File: src/rtl/acq_pkg.sv
// Shared types and constants for the acquisition RAM reader.
package acq_pkg;

  localparam int ACQ_ADDR_W = 12;
  localparam int ACQ_DATA_W = 16;
  localparam int FIFO_DEPTH = 4;
  localparam int FIFO_CNT_W = $clog2(FIFO_DEPTH + 1);

  typedef enum logic [1:0] {
    ST_IDLE  = 2'd0,
    ST_READ  = 2'd1,
    ST_DRAIN = 2'd2
  } acq_state_t;

endpackage

File: src/rtl/acq_skid_fifo.sv
// Shift-register output FIFO: entry 0 is always the head, so the head
// data and valid come straight from flops.
module acq_skid_fifo
  import acq_pkg::*;
#(
  parameter int W = ACQ_DATA_W + 1
) (
  input  logic                  clk,
  input  logic                  rst,
  input  logic                  i_push,
  input  logic [W-1:0]          i_data,
  input  logic                  i_pop,
  output logic [W-1:0]          o_data,
  output logic                  o_valid,
  output logic [FIFO_CNT_W-1:0] o_count
);

  logic [W-1:0]          r_mem [FIFO_DEPTH];
  logic [W-1:0]          w_mem_next [FIFO_DEPTH];
  logic [FIFO_CNT_W-1:0] r_count;
  logic [FIFO_CNT_W-1:0] w_count_next;
  logic [FIFO_CNT_W-1:0] w_wr_idx;
  logic                  r_valid;
  logic                  w_pop;

  assign w_pop = i_pop & r_valid;

  // A push lands behind the last surviving entry, i.e. after any pop shift.
  always_comb begin
    w_wr_idx     = r_count - FIFO_CNT_W'(w_pop);
    w_count_next = r_count + FIFO_CNT_W'(i_push) - FIFO_CNT_W'(w_pop);
    for (int i = 0; i < FIFO_DEPTH; i++) begin
      w_mem_next[i] = r_mem[i];
    end
    if (w_pop) begin
      for (int i = 0; i < FIFO_DEPTH - 1; i++) begin
        w_mem_next[i] = r_mem[i+1];
      end
    end
    if (i_push) begin
      for (int i = 0; i < FIFO_DEPTH; i++) begin
        if (FIFO_CNT_W'(i) == w_wr_idx) begin
          w_mem_next[i] = i_data;
        end
      end
    end
  end

  always_ff @(posedge clk) begin
    if (rst) begin
      for (int i = 0; i < FIFO_DEPTH; i++) begin
        r_mem[i] <= '0;
      end
      r_count <= '0;
      r_valid <= 1'b0;
    end else begin
      for (int i = 0; i < FIFO_DEPTH; i++) begin
        r_mem[i] <= w_mem_next[i];
      end
      r_count <= w_count_next;
      r_valid <= (w_count_next != '0);
    end
  end

  assign o_data  = r_mem[0];
  assign o_valid = r_valid;
  assign o_count = r_count;

endmodule

File: src/rtl/acq_ram_reader.sv
// Reads a block of words from a 1-cycle-latency sample RAM and streams them
// out. Stream handshake: a word moves on a cycle where m_valid and m_ready
// are both high; once m_valid rises, m_data/m_last hold until that happens.
module acq_ram_reader
  import acq_pkg::*;
#(
  parameter int ADDR_W = ACQ_ADDR_W,
  parameter int DATA_W = ACQ_DATA_W
) (
  input  logic              clk,
  input  logic              rst,
  input  logic              start,
  input  logic [ADDR_W-1:0] start_addr,
  input  logic [ADDR_W:0]   len,
  output logic              busy,
  output logic              done,
  output logic              ram_rd_en,
  output logic [ADDR_W-1:0] ram_rd_addr,
  input  logic [DATA_W-1:0] ram_rd_data,
  output logic [DATA_W-1:0] m_data,
  output logic              m_valid,
  input  logic              m_ready,
  output logic              m_last,
  output acq_state_t        dbg_state
);

  localparam logic [FIFO_CNT_W:0] OCC_LIMIT = (FIFO_CNT_W+1)'(FIFO_DEPTH);

  acq_state_t            r_state;
  logic                  r_busy;
  logic                  r_done;
  logic                  r_rd_en;
  logic [ADDR_W-1:0]     r_rd_addr;
  logic                  r_rd_last;
  logic                  r_pend;
  logic                  r_pend_last;
  logic [ADDR_W:0]       r_left;

  logic [DATA_W:0]       w_head;
  logic                  w_fifo_valid;
  logic [FIFO_CNT_W-1:0] w_fifo_count;
  logic [FIFO_CNT_W-1:0] w_cnt_next;
  logic [FIFO_CNT_W:0]   w_occ;
  logic                  w_can_issue;
  logic                  w_pop;

  assign w_pop = w_fifo_valid & m_ready;

  // Words buffered after this edge plus the read still on the RAM bus must
  // leave room for one more, so a new read can never overflow the FIFO.
  assign w_cnt_next  = w_fifo_count + FIFO_CNT_W'(r_pend) - FIFO_CNT_W'(w_pop);
  assign w_occ       = {1'b0, w_cnt_next} + (FIFO_CNT_W+1)'(r_rd_en);
  assign w_can_issue = (w_occ < OCC_LIMIT);

  always_ff @(posedge clk) begin
    if (rst) begin
      r_state     <= ST_IDLE;
      r_busy      <= 1'b0;
      r_done      <= 1'b0;
      r_rd_en     <= 1'b0;
      r_rd_addr   <= '0;
      r_rd_last   <= 1'b0;
      r_pend      <= 1'b0;
      r_pend_last <= 1'b0;
      r_left      <= '0;
    end else begin
      r_done      <= 1'b0;
      r_rd_en     <= 1'b0;
      r_pend      <= r_rd_en;
      r_pend_last <= r_rd_en & r_rd_last;
      case (r_state)
        ST_IDLE: begin
          if (start) begin
            if (len == '0) begin
              r_done <= 1'b1;
            end else begin
              r_state   <= ST_READ;
              r_busy    <= 1'b1;
              r_rd_en   <= 1'b1;
              r_rd_addr <= start_addr;
              r_rd_last <= (len == (ADDR_W+1)'(1));
              r_left    <= len - (ADDR_W+1)'(1);
            end
          end
        end
        ST_READ: begin
          if (r_left == '0) begin
            r_state <= ST_DRAIN;
          end else if (w_can_issue) begin
            r_rd_en   <= 1'b1;
            r_rd_addr <= r_rd_addr + ADDR_W'(1);
            r_rd_last <= (r_left == (ADDR_W+1)'(1));
            r_left    <= r_left - (ADDR_W+1)'(1);
          end
        end
        ST_DRAIN: begin
          if (w_pop && w_head[DATA_W]) begin
            r_state <= ST_IDLE;
            r_busy  <= 1'b0;
            r_done  <= 1'b1;
          end
        end
        default: begin
          r_state <= ST_IDLE;
          r_busy  <= 1'b0;
        end
      endcase
    end
  end

  acq_skid_fifo #(
    .W(DATA_W + 1)
  ) u_fifo (
    .clk    (clk),
    .rst    (rst),
    .i_push (r_pend),
    .i_data ({r_pend_last, ram_rd_data}),
    .i_pop  (m_ready),
    .o_data (w_head),
    .o_valid(w_fifo_valid),
    .o_count(w_fifo_count)
  );

  assign busy        = r_busy;
  assign done        = r_done;
  assign ram_rd_en   = r_rd_en;
  assign ram_rd_addr = r_rd_addr;
  assign m_data      = w_head[DATA_W-1:0];
  assign m_valid     = w_fifo_valid;
  assign m_last      = w_fifo_valid & w_head[DATA_W];
  assign dbg_state   = r_state;

endmodule

File: config.mk
export PLATFORM = asap7
export DESIGN_NAME = acq_ram_reader
export DESIGN_NICKNAME = d
export VERILOG_FILES = /design/src/rtl/acq_pkg.sv /design/src/rtl/acq_skid_fifo.sv /design/src/rtl/acq_ram_reader.sv
export SDC_FILE = /design/constraint.sdc
export NUM_CORES = 1
export LEC_CHECK = 0
export ABC_AREA = 1
export BUFFER_PORTS_ARGS = -buffer_cell BUFx4_ASAP7_75t_R
export CORE_ASPECT_RATIO = 0.8
export CORE_MARGIN = 1.2
export CORE_UTILIZATION = 50
export CORNER = BC
export CTS_CLUSTER_SIZE = 12
export DETAILED_ROUTE_END_ITERATION = 10
export PLACE_DENSITY = 0.71
export SYNTH_ARGS = -nofsm -noshare
export SYNTH_HDL_FRONTEND = slang
export SYNTH_SLANG_ARGS = --single-unit
File: constraint.sdc
# times in ps, capacitances in fF
create_clock -name clk -period 378 [get_ports clk]
set_clock_uncertainty 20 [all_clocks]
set_input_delay 75.6 -clock clk [delete_from_list [all_inputs] [get_ports clk]]
set_output_delay 75.6 -clock clk [all_outputs]
set_load 5 [all_outputs]
# Word-level counts from Yosys, hierarchy flattened
# Memories as Yosys holds them, arrays and structs flattened.
# Index checks and enable logic that the tools add are counted.
[totals] n_memories=1 regBits=37 word_cells=97 ramBits=68 out_inout_bits=35 romBits=0 latch_bits=0 input_bits=45
[memory_table] name="u_fifo.r_mem" words=4 word_bits=17 read_ports=4 rd_ports_with_merged_regs=0 wr=4 line_no="acq_skid_fifo.sv:18" rtl="logic [W-1:0] r_mem [FIFO_DEPTH];"
[classes] muxes=46 shift=0 n_mul=0 div=0 bitwise_logic=8 magnitude_cmp=1 n_eq_ne=13 add_sub_neg=7 n_reduce_logical=10
[ops] op="$mux 17" count=8
[ops] op="$mux 68" count=1
[ops] op="$mux 13" count=4
[ops] op="$mux 51" count=1
[ops] op="$mux 12" count=4
[ops] op="$eq 13x1->1 const B" count=2
[ops] op="$logic_not 13->1" count=2
[ops] op="$pmux 13 s2" count=1
[ops] op="$sub 13x1->13 const B" count=2
[ops] op="$pmux 12 s2" count=1
[ops] op="$mux 1" count=17
[ops] op="$add 12x1->12 const B" count=1
[ops] op="$ne 2x2->1 const B" count=6
[ops] op="$mux 2" count=4
[ops] op="$reduce_and 4->1" count=2
[ops] op="$eq 2x3->1 const A" count=2
[ops] op="$pmux 1 s2" count=3
[ops] op="$pmux 2 s3" count=1
[ops] op="$sub 3x1->3" count=2
[ops] op="$reduce_and 5->1" count=1
[ops] op="$add 3x1->4" count=1
[ops] op="$lt 4x3->1 const B" count=1
[ops] op="$or 1x1->1" count=4
[ops] op="$add 3x1->3" count=1
[ops] op="11 further kinds" count=13

# Logic depth before layout (Yosys ltp)
# Gate-level depths: netlist of the first run.
[logic_depth] word_depth=7 ltp_mapped=14 ltp_nobuf=12

# Hierarchy
# A second synthesis of the first run with hierarchy kept.
[hier_totals] cells_unflattened=912 area_unflattened_um2=106.244
[modules_own_cells] module="acq_skid_fifo" area_each_um2=65.318 instances=1 cells_per_inst=537
[modules_own_cells] module="acq_ram_reader" area_each_um2=40.926 instances=1 cells_per_inst=375

# Least setup slack after synthesis of the first run
# Ideal clock, no wire load.
[synth_timing] path_kind="input-to-reg" from="input m_ready" to="register r_rd_addr[4] (netlist: ram_rd_addr[4])" setup_ps=15.1 arrival_ps=323.2 setup_slack_ps=19.7 cell_stages=14 n_path_buf=3 cell_sequence="BUFx3 > INVx1 > OAI21x1 > NAND2x1 > NOR2x1 > FAx1 > NOR2x1 > OAI21x1 > NAND2x1 > OAI21x1 > BUFx6f > BUFx6f > AOI21x1 > OA21x2"
[synth_via] elab_chain_len=6
[synth_lines] item="start, declared" line_no="acq_ram_reader.sv:22" rtl="input logic m_ready,"
[synth_lines] item="$and 1x1->1" line_no="acq_ram_reader.sv:47" rtl="assign w_pop = w_fifo_valid & m_ready;"
[synth_lines] item="$sub 3x1->3" line_no="acq_ram_reader.sv:51" rtl="assign w_cnt_next = w_fifo_count + FIFO_CNT_W'(r_pend) - FIFO_CNT_W'(w_pop);"
[synth_lines] item="$add 3x1->4" line_no="acq_ram_reader.sv:52" rtl="assign w_occ = {1'b0, w_cnt_next} + (FIFO_CNT_W+1)'(r_rd_en);"
[synth_lines] item="$lt 4x3->1" line_no="acq_ram_reader.sv:53" rtl="assign w_can_issue = (w_occ < OCC_LIMIT);"
[synth_lines] item="$ne 2x2->1 (no line)"
[synth_lines] item="$reduce_and 5->1 (no line)"
[synth_lines] item="end signal, assigned" line_no="acq_ram_reader.sv:80" rtl="r_rd_addr <= start_addr;"
[synth_lines] item="end signal, assigned" line_no="acq_ram_reader.sv:91" rtl="r_rd_addr <= r_rd_addr + ADDR_W'(1);"
[synth_lines] item="end, declared" line_no="acq_ram_reader.sv:33" rtl="logic [ADDR_W-1:0] r_rd_addr;"
# No other way between the ends.
# A chain may end at the register's enable or synchronous reset.

# Worst setup path in the final report of the first run
[layout_timing] from="register u_fifo.r_valid (netlist: u_fifo.o_valid)" to="register r_left[9]"
[layout_via] elab_chain_len=6
[layout_lines] item="start, declared" line_no="acq_skid_fifo.sv:23" rtl="logic r_valid;"
[layout_lines] item="start signal, assigned" line_no="acq_skid_fifo.sv:61" rtl="r_valid <= (w_count_next != '0);"
[layout_lines] item="$and 1x1->1" line_no="acq_ram_reader.sv:47"
[layout_lines] item="$sub 3x1->3" line_no="acq_ram_reader.sv:51"
[layout_lines] item="$add 3x1->4" line_no="acq_ram_reader.sv:52"
[layout_lines] item="$lt 4x3->1" line_no="acq_ram_reader.sv:53"
[layout_lines] item="$ne 2x2->1 (no line)"
[layout_lines] item="$reduce_and 5->1 (no line)"
[layout_lines] item="end signal, assigned" line_no="acq_ram_reader.sv:82" rtl="r_left <= len - (ADDR_W+1)'(1);"
[layout_lines] item="end signal, assigned" line_no="acq_ram_reader.sv:93" rtl="r_left <= r_left - (ADDR_W+1)'(1);"
[layout_lines] item="end, declared" line_no="acq_ram_reader.sv:37" rtl="logic [ADDR_W:0] r_left;"
# No other way between the ends.

==> flow_summary.json, run 1 <==
{
  "grt_usage": 0.08287,
  "drt_iter0_drc": 131,
  "startpoint_type": "flip-flop",
  "ff_latch_area_um2": 30.62,
  "vias": 6384,
  "min_path_cells": 1,
  "async_reset_ff_frac": 0,
  "hold_viol_final": 0,
  "dieHeight_um": 14.56,
  "crit_path_end_kind": "flip-flop",
  "cts_setup_buffers": 0,
  "core_area_um2": 179.6,
  "diodes": 0,
  "crit_end": "r_left[9]",
  "synth_comb_area_leader": "compound AO/OA/AOI/OAI gates",
  "firstDrtPassIters": 3,
  "place_congestion": 0.5281,
  "start_util": 0.5149,
  "area_delta_synth_final_pct": 10.01,
  "tightest_slew_ps": 121.0,
  "groute.layer.m2.usage": 0.2011,
  "final_nets": 863,
  "cts_buffers": 9,
  "grt_max_degree": 54,
  "setup_slack_ps": 44.14,
  "ir_drop_uv": 4234,
  "synth-xor-area-share": 0.01908,
  "synth_seq_cells": 105,
  "yosys.area_share.adder": 0.002207,
  "fill_cells": 908,
  "synth_ff_type": "DFFHQNx1",
  "die_width_um": 17.61,
  "netlist_area_um2": 92.48,
  "outcome": "finished clean",
  "cts.repair.resized": 0,
  "max_slew_margin": 0.6217,
  "portBuffers": 79,
  "crit_required_ps": 402,
  "synth_compound_area_frac": 0.3686,
  "grt_overflow": 0,
  "synth.area.top_cells": "DFFHQNx1, AOI21x1, AO21x1",
  "clock_latency_ps": 52,
  "cp_max_fo": 34,
  "cp-startpoint": "u_fifo.o_valid",
  "synth.distinct_cells": 33,
  "drc": 0,
  "critPathArrivalTime_ps": 358,
  "dp.cells": 894,
  "wl_mm": 1.718,
  "power.leakage_nw": 63.76,
  "ys_warn_count": 1,
  "grt_util_m4": 0.02625,
  "r2r_slack_ps": 44,
  "synth-seq-area-share": 0.3311,
  "vias_per_cell": 7.015,
  "min_period_ps": 333.9,
  "r2r-start": "u_fifo.o_valid",
  "clk_pin_slew_ps": 23,
  "cap_violations": 0,
  "yosysMostFrequentCell": "DFFHQNx1",
  "criticalPathCategory": "reg -> reg",
  "drv_slew": 0,
  "setup_viol": 0,
  "yosysTopAreaCellShare": 0.3311,
  "synth.net_count": 823,
  "grt.busiest_layer": "M2",
  "worstRegToRegCells": 11,
  "rows": 44,
  "hold_class": "reg -> reg",
  "wl_per_cell_um": 1.888,
  "multi_input_area_um2": 51.57,
  "rsz0062_at_grt": "no",
  "finalCritPeriodShare": 0.8832,
  "yosys.area_share.simple": 0.1677,
  "htreeDepth": 3,
  "dp_hpwl_mm": 1.251,
  "gr-usage-m3": 0.1551,
  "avgSynthCellArea_um2": 0.1190,
  "grt_pass1_vias": 5927,
  "reg2reg_to": "r_left[9]",
  "yosys-top-cells-count": "DFFHQNx1, AO21x1, INVx1",
  "cts_tree": "done",
  "design.die.area_um2": 256.4,
  "ant_nets": 0,
  "drive_above_1_share": 0.2774,
  "grt_pass1_wl_mm": 2.801,
  "tns_ps": 0,
  "layout.cells.non_filler": 910,
  "synthCells": 777,
  "postCtsHoldBufs": 0,
  "fmax_mhz": 2995,
  "top_level_ports": 80,
  "clock_path_buffers": 2,
  "clock_sinks": 105,
  "yosysTopAreaCell": "DFFHQNx1",
  "power.density_nw_per_um2": 16300,
  "place_ws_ps": 15.29,
  "ctsRootBufferMaster": "BUFx4"
}
worst max-delay path, cell delays in order (launching register included):
cell	delay, ps
DFFHQNx1	58
INVx2	11
BUFx3	31
NAND3x2	27
FAx1	47
NOR2x1	16
OAI21x1	8
NAND2x1	9
OAI21x1	26
INVx2	32
AO21x1	26
NOR2x1	8
logic make-up after synthesis:
kind of cell,count (synthesis)
AND/OR/NAND/NOR,166
adder cells (fa/ha/maj),1
buffers and inverters,171
flip-flops,105
AO/OA/AOI/OAI,323
XOR/XNOR,11
registers in the layout, indices dropped and copies added (netlist names):
| signal | cells |
|---|---|
| u_fifo.o_valid | 1 |
| ram_rd_en | 1 |
| done | 1 |
| busy | 1 |
| r_pend_last | 1 |
| r_rd_last | 1 |
| r_pend | 1 |
| r_left | 13 |
| u_fifo.r_mem | 68 |
| u_fifo.o_count | 3 |
| ram_rd_addr | 12 |
| dbg_state | 2 |
area by class of cell:
type,count,area share
multi-input combinational,501,0.5069
sequential,105,0.3009
timing repair buffer,95,0.09645
inverter,105,0.04600
tap,88,0.02522
clock buffer,12,0.01562
clock inverter,4,0.008885
power breakdown:
group          total (mW)  leakage, nW  switching, mW  internal (mW)
Clock               0.277         1.71          0.161          0.116
Combinational       0.773         44.9          0.451          0.322
Sequential          0.608         17.2         0.0691          0.539
worst min path at each step:
stage	startpoint	slack, ps	to
finish	ram_rd_en	23	r_pend
global route	start_addr[7]	25	ram_rd_addr[7]
CTS	ram_rd_en	24	r_pend
detailed placement	busy	24	busy
global placement	busy	23	busy
floorplan	ram_rd_en	22	r_pend
metal layers:
layer	vias up	wire length, um
M3	273	798
M4	43	130
M2	3463	741
M1	2605	-
M7	-	0
M5	0	47
M6	0	0
metrics by stage:
step | hold WS, ps | total power [mW] | utilization | area [um2]
3_3_place_gp | 23.17 | 1.391 | 0.5525 | 99.25
4_1_cts | 23.92 | 1.664 | 0.5664 | 101.7
3_5_place_dp | 23.52 | 1.400 | 0.5525 | 99.25
2_1_floorplan | 21.55 | 1.302 | - | 92.48
5_1_grt | 25.05 | 1.711 | 0.5664 | 101.7
6_report | 22.87 | 1.658 | 0.5664 | 101.7
placed cells by master (no fill, tap or decap), types with 2 or more instances in the layout:
cell type and count:
OAI21x1 56, XOR2x2 10, NOR2x1 52, OR4x1 3, INVx1 99, OA211x2 3, OA21x2 69, AO21x1 100
NAND2x1 61, AND2x2 16, INVx2 6, INVx5 2, DFFHQNx1 105, NAND3x1 3, AOI211x1 5, BUFx3 10
AOI21x1 88, NAND2x2 3, OR2x2 4, NOR2x2 3, CKINVDCx6p67 2, BUFx6f 6, AND3x1 16, BUFx4 88
BUFx4f 2
(Power assumes the default switching activity.)
==> run 2, diff against run 1 <==
--- a/config.mk
+++ b/config.mk
@@ -6,14 +6,15 @@
 export NUM_CORES = 1
 export LEC_CHECK = 0
 export ABC_AREA = 1
-export BUFFER_PORTS_ARGS = -buffer_cell BUFx4_ASAP7_75t_R
 export CORE_ASPECT_RATIO = 0.8
 export CORE_MARGIN = 1.2
 export CORE_UTILIZATION = 50
 export CORNER = BC
 export CTS_CLUSTER_SIZE = 12
 export DETAILED_ROUTE_END_ITERATION = 10
-export PLACE_DENSITY = 0.71
+export DONT_BUFFER_PORTS = 1
+export PLACE_DENSITY = 0.68
+export REMOVE_ABC_BUFFERS = 1
 export SYNTH_ARGS = -nofsm -noshare
 export SYNTH_HDL_FRONTEND = slang
 export SYNTH_SLANG_ARGS = --single-unit
==> flow_summary.json, run 2 (synthesis gave the netlist of run 1 again) <==
{
  "holdPathEnd": "ram_rd_addr[9]",
  "ctsRootBufferMaster": "BUFx4",
  "dpl_cell_area_um2": 90.78,
  "top_register": "u_fifo.r_mem",
  "wl_per_cell_um": 2.080,
  "gr-usage-m3": 0.1639,
  "ir_drop_uv": 4672,
  "wl_m2_um": 669,
  "dp.cells": 813,
  "wl_mm": 1.724,
  "critPathArrivalTime_ps": 378,
  "crit_slowest_cell": "DFFHQNx1",
  "firstDrtPassIters": 5,
  "crit_chain": "INVx2 -> NAND3x1 -> NAND2x1 -> NOR2x1 -> FAx1 -> NOR2x1 -> OAI21x1 -> NAND2x1 -> OAI21x1 -> BUFx3 -> NAND2x1 -> AND2x2 -> NOR2x1",
  "drv_slew": 0,
  "cts_buffers": 9,
  "design.die.area_um2": 256.4,
  "max_slew_margin": 0.5852,
  "setup_viol": 0,
  "vias": 6106,
  "cp_max_fo": 26,
  "grt_usage": 0.08426,
  "place_ws_ps": 19.77,
  "crit_required_ps": 400,
  "area_delta_synth_final_pct": 0.7567,
  "start_util": 0.5149,
  "finalCritPeriodShare": 0.9415,
  "rows": 44,
  "final_cell_mix": "DFFHQNx1, AO21x1, INVx1",
  "cts_tree": "done",
  "path_buf_inv": 2,
  "r2r_slack_ps": 22,
  "final_common_cell": "DFFHQNx1",
  "cts.repair.resized": 0,
  "clock_latency_ps": 51,
  "cap_violations": 0,
  "grt_overflow": 0,
  "criticalPathCategory": "reg -> reg",
  "fmax_mhz": 2810,
  "power.density_nw_per_um2": 17020,
  "setup_slack_ps": 22.11,
  "clk_pin_slew_ps": 23,
  "grt_pass1_wl_mm": 2.820,
  "crit_path_end_kind": "flip-flop",
  "worstRegToRegCells": 13,
  "power.leakage_nw": 57.04,
  "grt_util_m4": 0.04185,
  "min_path_cells": 1,
  "grt_max_degree": 81,
  "r2r-start": "u_fifo.o_valid",
  "cts_setup_buffers": 0,
  "max_stage_delay_ps": 58,
  "tightest_slew_ps": 132.7,
  "top_level_ports": 80,
  "diodes": 0,
  "fill_cells": 928,
  "grt.busiest_layer": "M2",
  "clock_sinks": 105,
  "clock_path_buffers": 2,
  "portBuffers": 0,
  "die_width_um": 17.61,
  "rsz0062_at_grt": "no",
  "outcome": "finished clean",
  "grt_pass1_vias": 5851,
  "dieHeight_um": 14.56,
  "place_congestion": 0.5192,
  "drc": 0,
  "dp_hpwl_mm": 1.216,
  "dr_wl_m4_um": 191,
  "postCtsHoldBufs": 0,
  "worst_path_dominant_cell_family": "simple AND/OR/NAND/NOR gates",
  "ant_nets": 0,
  "drt_iter0_drc": 139,
  "core_area_um2": 179.6,
  "htreeDepth": 3,
  "startpoint_type": "flip-flop",
  "min_from": "rst",
  "reg2reg_to": "ram_rd_addr[11]",
  "min_period_ps": 355.9,
  "vias_per_cell": 7.366,
  "largest_reg_flops": 68,
  "final_nets": 782,
  "hold_class": "in -> reg",
  "hold_viol_final": 0,
  "drive_above_1_share": 0.1984,
  "post-route-cell-area_um2": 93.18,
  "groute.layer.m2.usage": 0.1877,
  "m3_length_um": 817,
  "layout.cells.non_filler": 829
}
==> run 2: changes by cell type in the layout (fill, tap and decap cells not counted) <==
cell          previous run  this run
BUFx12                   0         2
BUFx2                    0         1
BUFx3                   10        12
BUFx4                   88         9
BUFx4f                   2         0
BUFx6f                   6         2
CKINVDCx5p33             0         1
CKINVDCx6p67             2         0
INVx3                    0         1
INVx5                    2         0
INVx6                    0         1
==> run 2: report_power, final <==
part	switching (mW)	leakage, nW	internal (mW)
Sequential	0.0703	17.2	0.539
Combinational	0.431	38.0	0.256
Clock	0.152	1.88	0.138
Total	0.653	57.0	0.933
==> run 2: final cells by class <==
class / instances / area, um2 / area share
clock buffer: 13 / 1.895 / 0.02034
clock inverter: 3 / 0.5103 / 0.005476
multi-input combinational: 501 / 51.57 / 0.5534
timing repair buffer: 14 / 1.341 / 0.01440
inverter: 105 / 4.680 / 0.05023
sequential: 105 / 30.62 / 0.3286
tap: 88 / 2.566 / 0.02754
==> run 2: layer usage <==
metal  up-vias  part of all wire
M7           -                 0
M6           0                 0
M5           0             0.027
M4          45              0.11
M3         307              0.47
M2        3310              0.39
M1        2444                 -
==> run 2: worst max path at each step <==
stage	start	endpoint	slack, ps	depth (start not counted)
2_1_floorplan	u_fifo.o_valid	r_left[9]	-87	12
3_3_place_gp	m_ready	ram_rd_addr[11]	30	13
3_5_place_dp	m_ready	ram_rd_addr[11]	20	13
4_1_cts	u_fifo.o_valid	ram_rd_addr[11]	27	13
5_1_grt	u_fifo.o_valid	ram_rd_addr[11]	10	13
6_report	u_fifo.o_valid	ram_rd_addr[11]	22	13
==> run 2: stage by stage <==
step	total power [mW]	TNS, ps	utilization	hold slack, ps
finish	1.586	0	0.5188	8.768
floorplan	1.241	-1779	-	21.20
detailed placement	1.313	0	0.5054	24.50
CTS	1.589	0	0.5188	6.935
global route	1.639	0	0.5188	5.397
global placement	1.305	0	0.5054	24.63
==> run 3, diff against run 2 <==
--- a/config.mk
+++ b/config.mk
@@ -5,11 +5,11 @@
 export SDC_FILE = /design/constraint.sdc
 export NUM_CORES = 1
 export LEC_CHECK = 0
-export ABC_AREA = 1
 export CORE_ASPECT_RATIO = 0.8
 export CORE_MARGIN = 1.2
 export CORE_UTILIZATION = 50
 export CORNER = BC
+export CTS_BUF_LIST = BUFx4_ASAP7_75t_R BUFx8_ASAP7_75t_R
 export CTS_CLUSTER_SIZE = 12
 export DETAILED_ROUTE_END_ITERATION = 10
 export DONT_BUFFER_PORTS = 1
==> flow_summary.json, run 3 <==
{
  "tightest_slew_ps": 119.6,
  "dp_hpwl_mm": 1.117,
  "async_reset_ff_frac": 0,
  "dp.cells": 721,
  "top_level_ports": 80,
  "vias": 5980,
  "vias_per_cell": 8.081,
  "min_period_ps": 319.7,
  "cts_setup_buffers": 0,
  "power.density_nw_per_um2": 18120,
  "synth_seq_cells": 105,
  "crit_chain": "INVx1 -> AND2x2 -> XNOR2x2 -> NOR2x1 -> FAx1 -> XNOR2x2 -> XNOR2x2 -> INVx1 -> OA31x2 -> AND2x2 -> OA211x2",
  "ant_nets": 0,
  "r2r-start": "u_fifo.o_valid",
  "firstDrtPassIters": 4,
  "min_from": "rst",
  "ys_warn_count": 1,
  "startpoint_type": "flip-flop",
  "largest_reg_flops": 68,
  "core_area_um2": 172.4,
  "synthCells": 690,
  "grt_pass1_vias": 5483,
  "criticalPathCategory": "reg -> reg",
  "start_util": 0.5157,
  "cp_max_fo": 14,
  "finalCritPeriodShare": 0.8457,
  "worstRegToRegCells": 11,
  "grt_usage": 0.08282,
  "grt_pass1_wl_mm": 2.751,
  "fill_cells": 862,
  "total_power_mw": 1.625,
  "grt_max_degree": 71,
  "max_slew_margin": 0.6264,
  "cts_buffers": 9,
  "cap_violations": 0,
  "r2r_slack_ps": 58,
  "crit_slowest_cell": "DFFHQNx1",
  "final_util": 0.5200,
  "cp_common_cell": "XNOR2x2",
  "outcome": "finished clean",
  "wl_mm": 1.704,
  "clk_pin_slew_ps": 23,
  "area_delta_synth_final_pct": 0.8361,
  "ir_drop_uv": 6104,
  "yosysTopAreaCellShare": 0.3444,
  "ff_latch_area_um2": 30.62,
  "hold_class": "in -> reg",
  "dieHeight_um": 14.33,
  "netlist_area_um2": 88.91,
  "design.die.area_um2": 248.0,
  "fmax_mhz": 3128,
  "power.leakage_nw": 54.56,
  "ctsRootBufferMaster": "BUFx4",
  "clock_sinks": 105,
  "die_width_um": 17.31,
  "synth.area.top_cells": "DFFHQNx1, AOI211x1, AND2x2",
  "crit_required_ps": 401,
  "top_register": "u_fifo.r_mem",
  "layout.cells.non_filler": 740,
  "rows": 43,
  "final_nets": 695,
  "yosysTopAreaCell": "DFFHQNx1",
  "synth.distinct_cells": 35,
  "hold_viol_final": 0,
  "portBuffers": 0,
  "max_stage_delay_ps": 48,
  "place_congestion": 0.5537,
  "drive_above_1_share": 0.3379,
  "avgSynthCellArea_um2": 0.1289,
  "multi_input_area_um2": 50.94,
  "diodes": 0,
  "drt_iter0_drc": 98,
  "htreeDepth": 3,
  "synth-seq-area-share": 0.3444,
  "min_path_cells": 2,
  "yosys-top-cells-count": "DFFHQNx1, AND2x2, BUFx2",
  "cts_tree": "done",
  "clock_path_buffers": 2,
  "holdPathEnd": "r_pend_last",
  "yosysMostFrequentCell": "DFFHQNx1",
  "rsz0062_at_grt": "no",
  "crit_path_end_kind": "flip-flop",
  "synth_ff_type": "DFFHQNx1",
  "final_cell_mix": "DFFHQNx1, AND2x2, AOI211x1",
  "reg2reg_to": "ram_rd_addr[5]",
  "setup_viol": 0,
  "drc": 0,
  "m3_length_um": 765,
  "grt_overflow": 0,
  "critPathArrivalTime_ps": 343,
  "drv_slew": 0,
  "dr_wl_m4_um": 166,
  "wl_m2_um": 703,
  "worst_hold_slack_ps": 6.637,
  "final_common_cell": "DFFHQNx1",
  "clock_latency_ps": 50,
  "wl_per_cell_um": 2.303,
  "cts.repair.resized": 0,
  "tns_ps": 0
}
-- run 3: cell types whose count changed after synthesis, sizes merged, moves of 38 or more --
cell / previous run / this run
OAI21: 56 / 7
NOR2: 55 / 17
AND2: 17 / 90
INV: 105 / 50
AO21: 100 / 45
AOI211: 5 / 54
AOI21: 88 / 11
-- run 3: worst max path at each step --
stage                   start              to  cells past startpoint
2_1_floorplan  u_fifo.o_valid      r_left[12]                     10
3_3_place_gp          m_ready  ram_rd_addr[5]                     10
3_5_place_dp          m_ready  ram_rd_addr[5]                     10
4_1_cts        u_fifo.o_valid       r_left[4]                     11
5_1_grt        u_fifo.o_valid  ram_rd_addr[5]                     11
6_report       u_fifo.o_valid  ram_rd_addr[5]                     11
-- run 3: cell type report --
| class | instances | area share |
|---|---|---|
| Clock buffer | 11 | 0.01334 |
| Clock inverter | 5 | 0.007481 |
| Inverter | 50 | 0.02472 |
| Multi-Input combinational cell | 468 | 0.5682 |
| Sequential cell | 105 | 0.3415 |
| Tap cell | 86 | 0.02797 |
| Timing Repair Buffer | 15 | 0.01675 |
-- run 3: where the power goes --
group	leakage, nW	switching (mW)	internal (mW)
clock network	1.27	0.150	0.0851
registers	17.1	0.0793	0.572
logic	36.2	0.396	0.342
total	54.6	0.625	1.00
-- run 3: logic make-up (layout without fill, tap and decap cells) --
kind of cell | Yosys count | in the layout | synth area share
flip-flops | 105 | 105 | 0.3444
AND/OR/NAND/NOR | 243 | 243 | 0.2476
AO/OA/AOI/OAI | 209 | 209 | 0.2960
XOR/XNOR | 15 | 15 | 0.02706
buffers and inverters | 117 | 81 | 0.08265
adder cells (fa/ha/maj) | 1 | 1 | 0.002296
-- run 3: through the flow --
stage               setup slack [ps]  area, um2
finish                         58.33      89.65
floorplan                     -138.6      83.76
global route                   50.08      89.65
detailed placement             32.42      87.57
CTS                            60.48      89.65
global placement               33.25      87.57
-- run 3: worst max-delay path, delay by kind of cell (launching register included) --
kind,cells,cell delay [ps]
fa+ha+maj,1,19
flops,1,48
compound gates,2,63
xor+xnor,3,80
buf+inv,2,27
simple gates,3,50
-- run 3: routing by layer --
| metal | GRT usage | share of wire | up-vias |
|---|---|---|---|
| M1 | - | - | 2321 |
| M3 | 0.1522 | 0.45 | 352 |
| M6 | 0 | 0 | 0 |
| M2 | 0.1974 | 0.41 | 3240 |
| M5 | 0.02150 | 0.040 | 0 |
| M7 | 0 | 0 | - |
| M4 | 0.03442 | 0.097 | 67 |
-- run 3: timing repair --
action	4_1_cts	5_1_grt
hold buffers	3	0
endpoints found under the setup margin	0	0
hold endpoints to repair	3	0
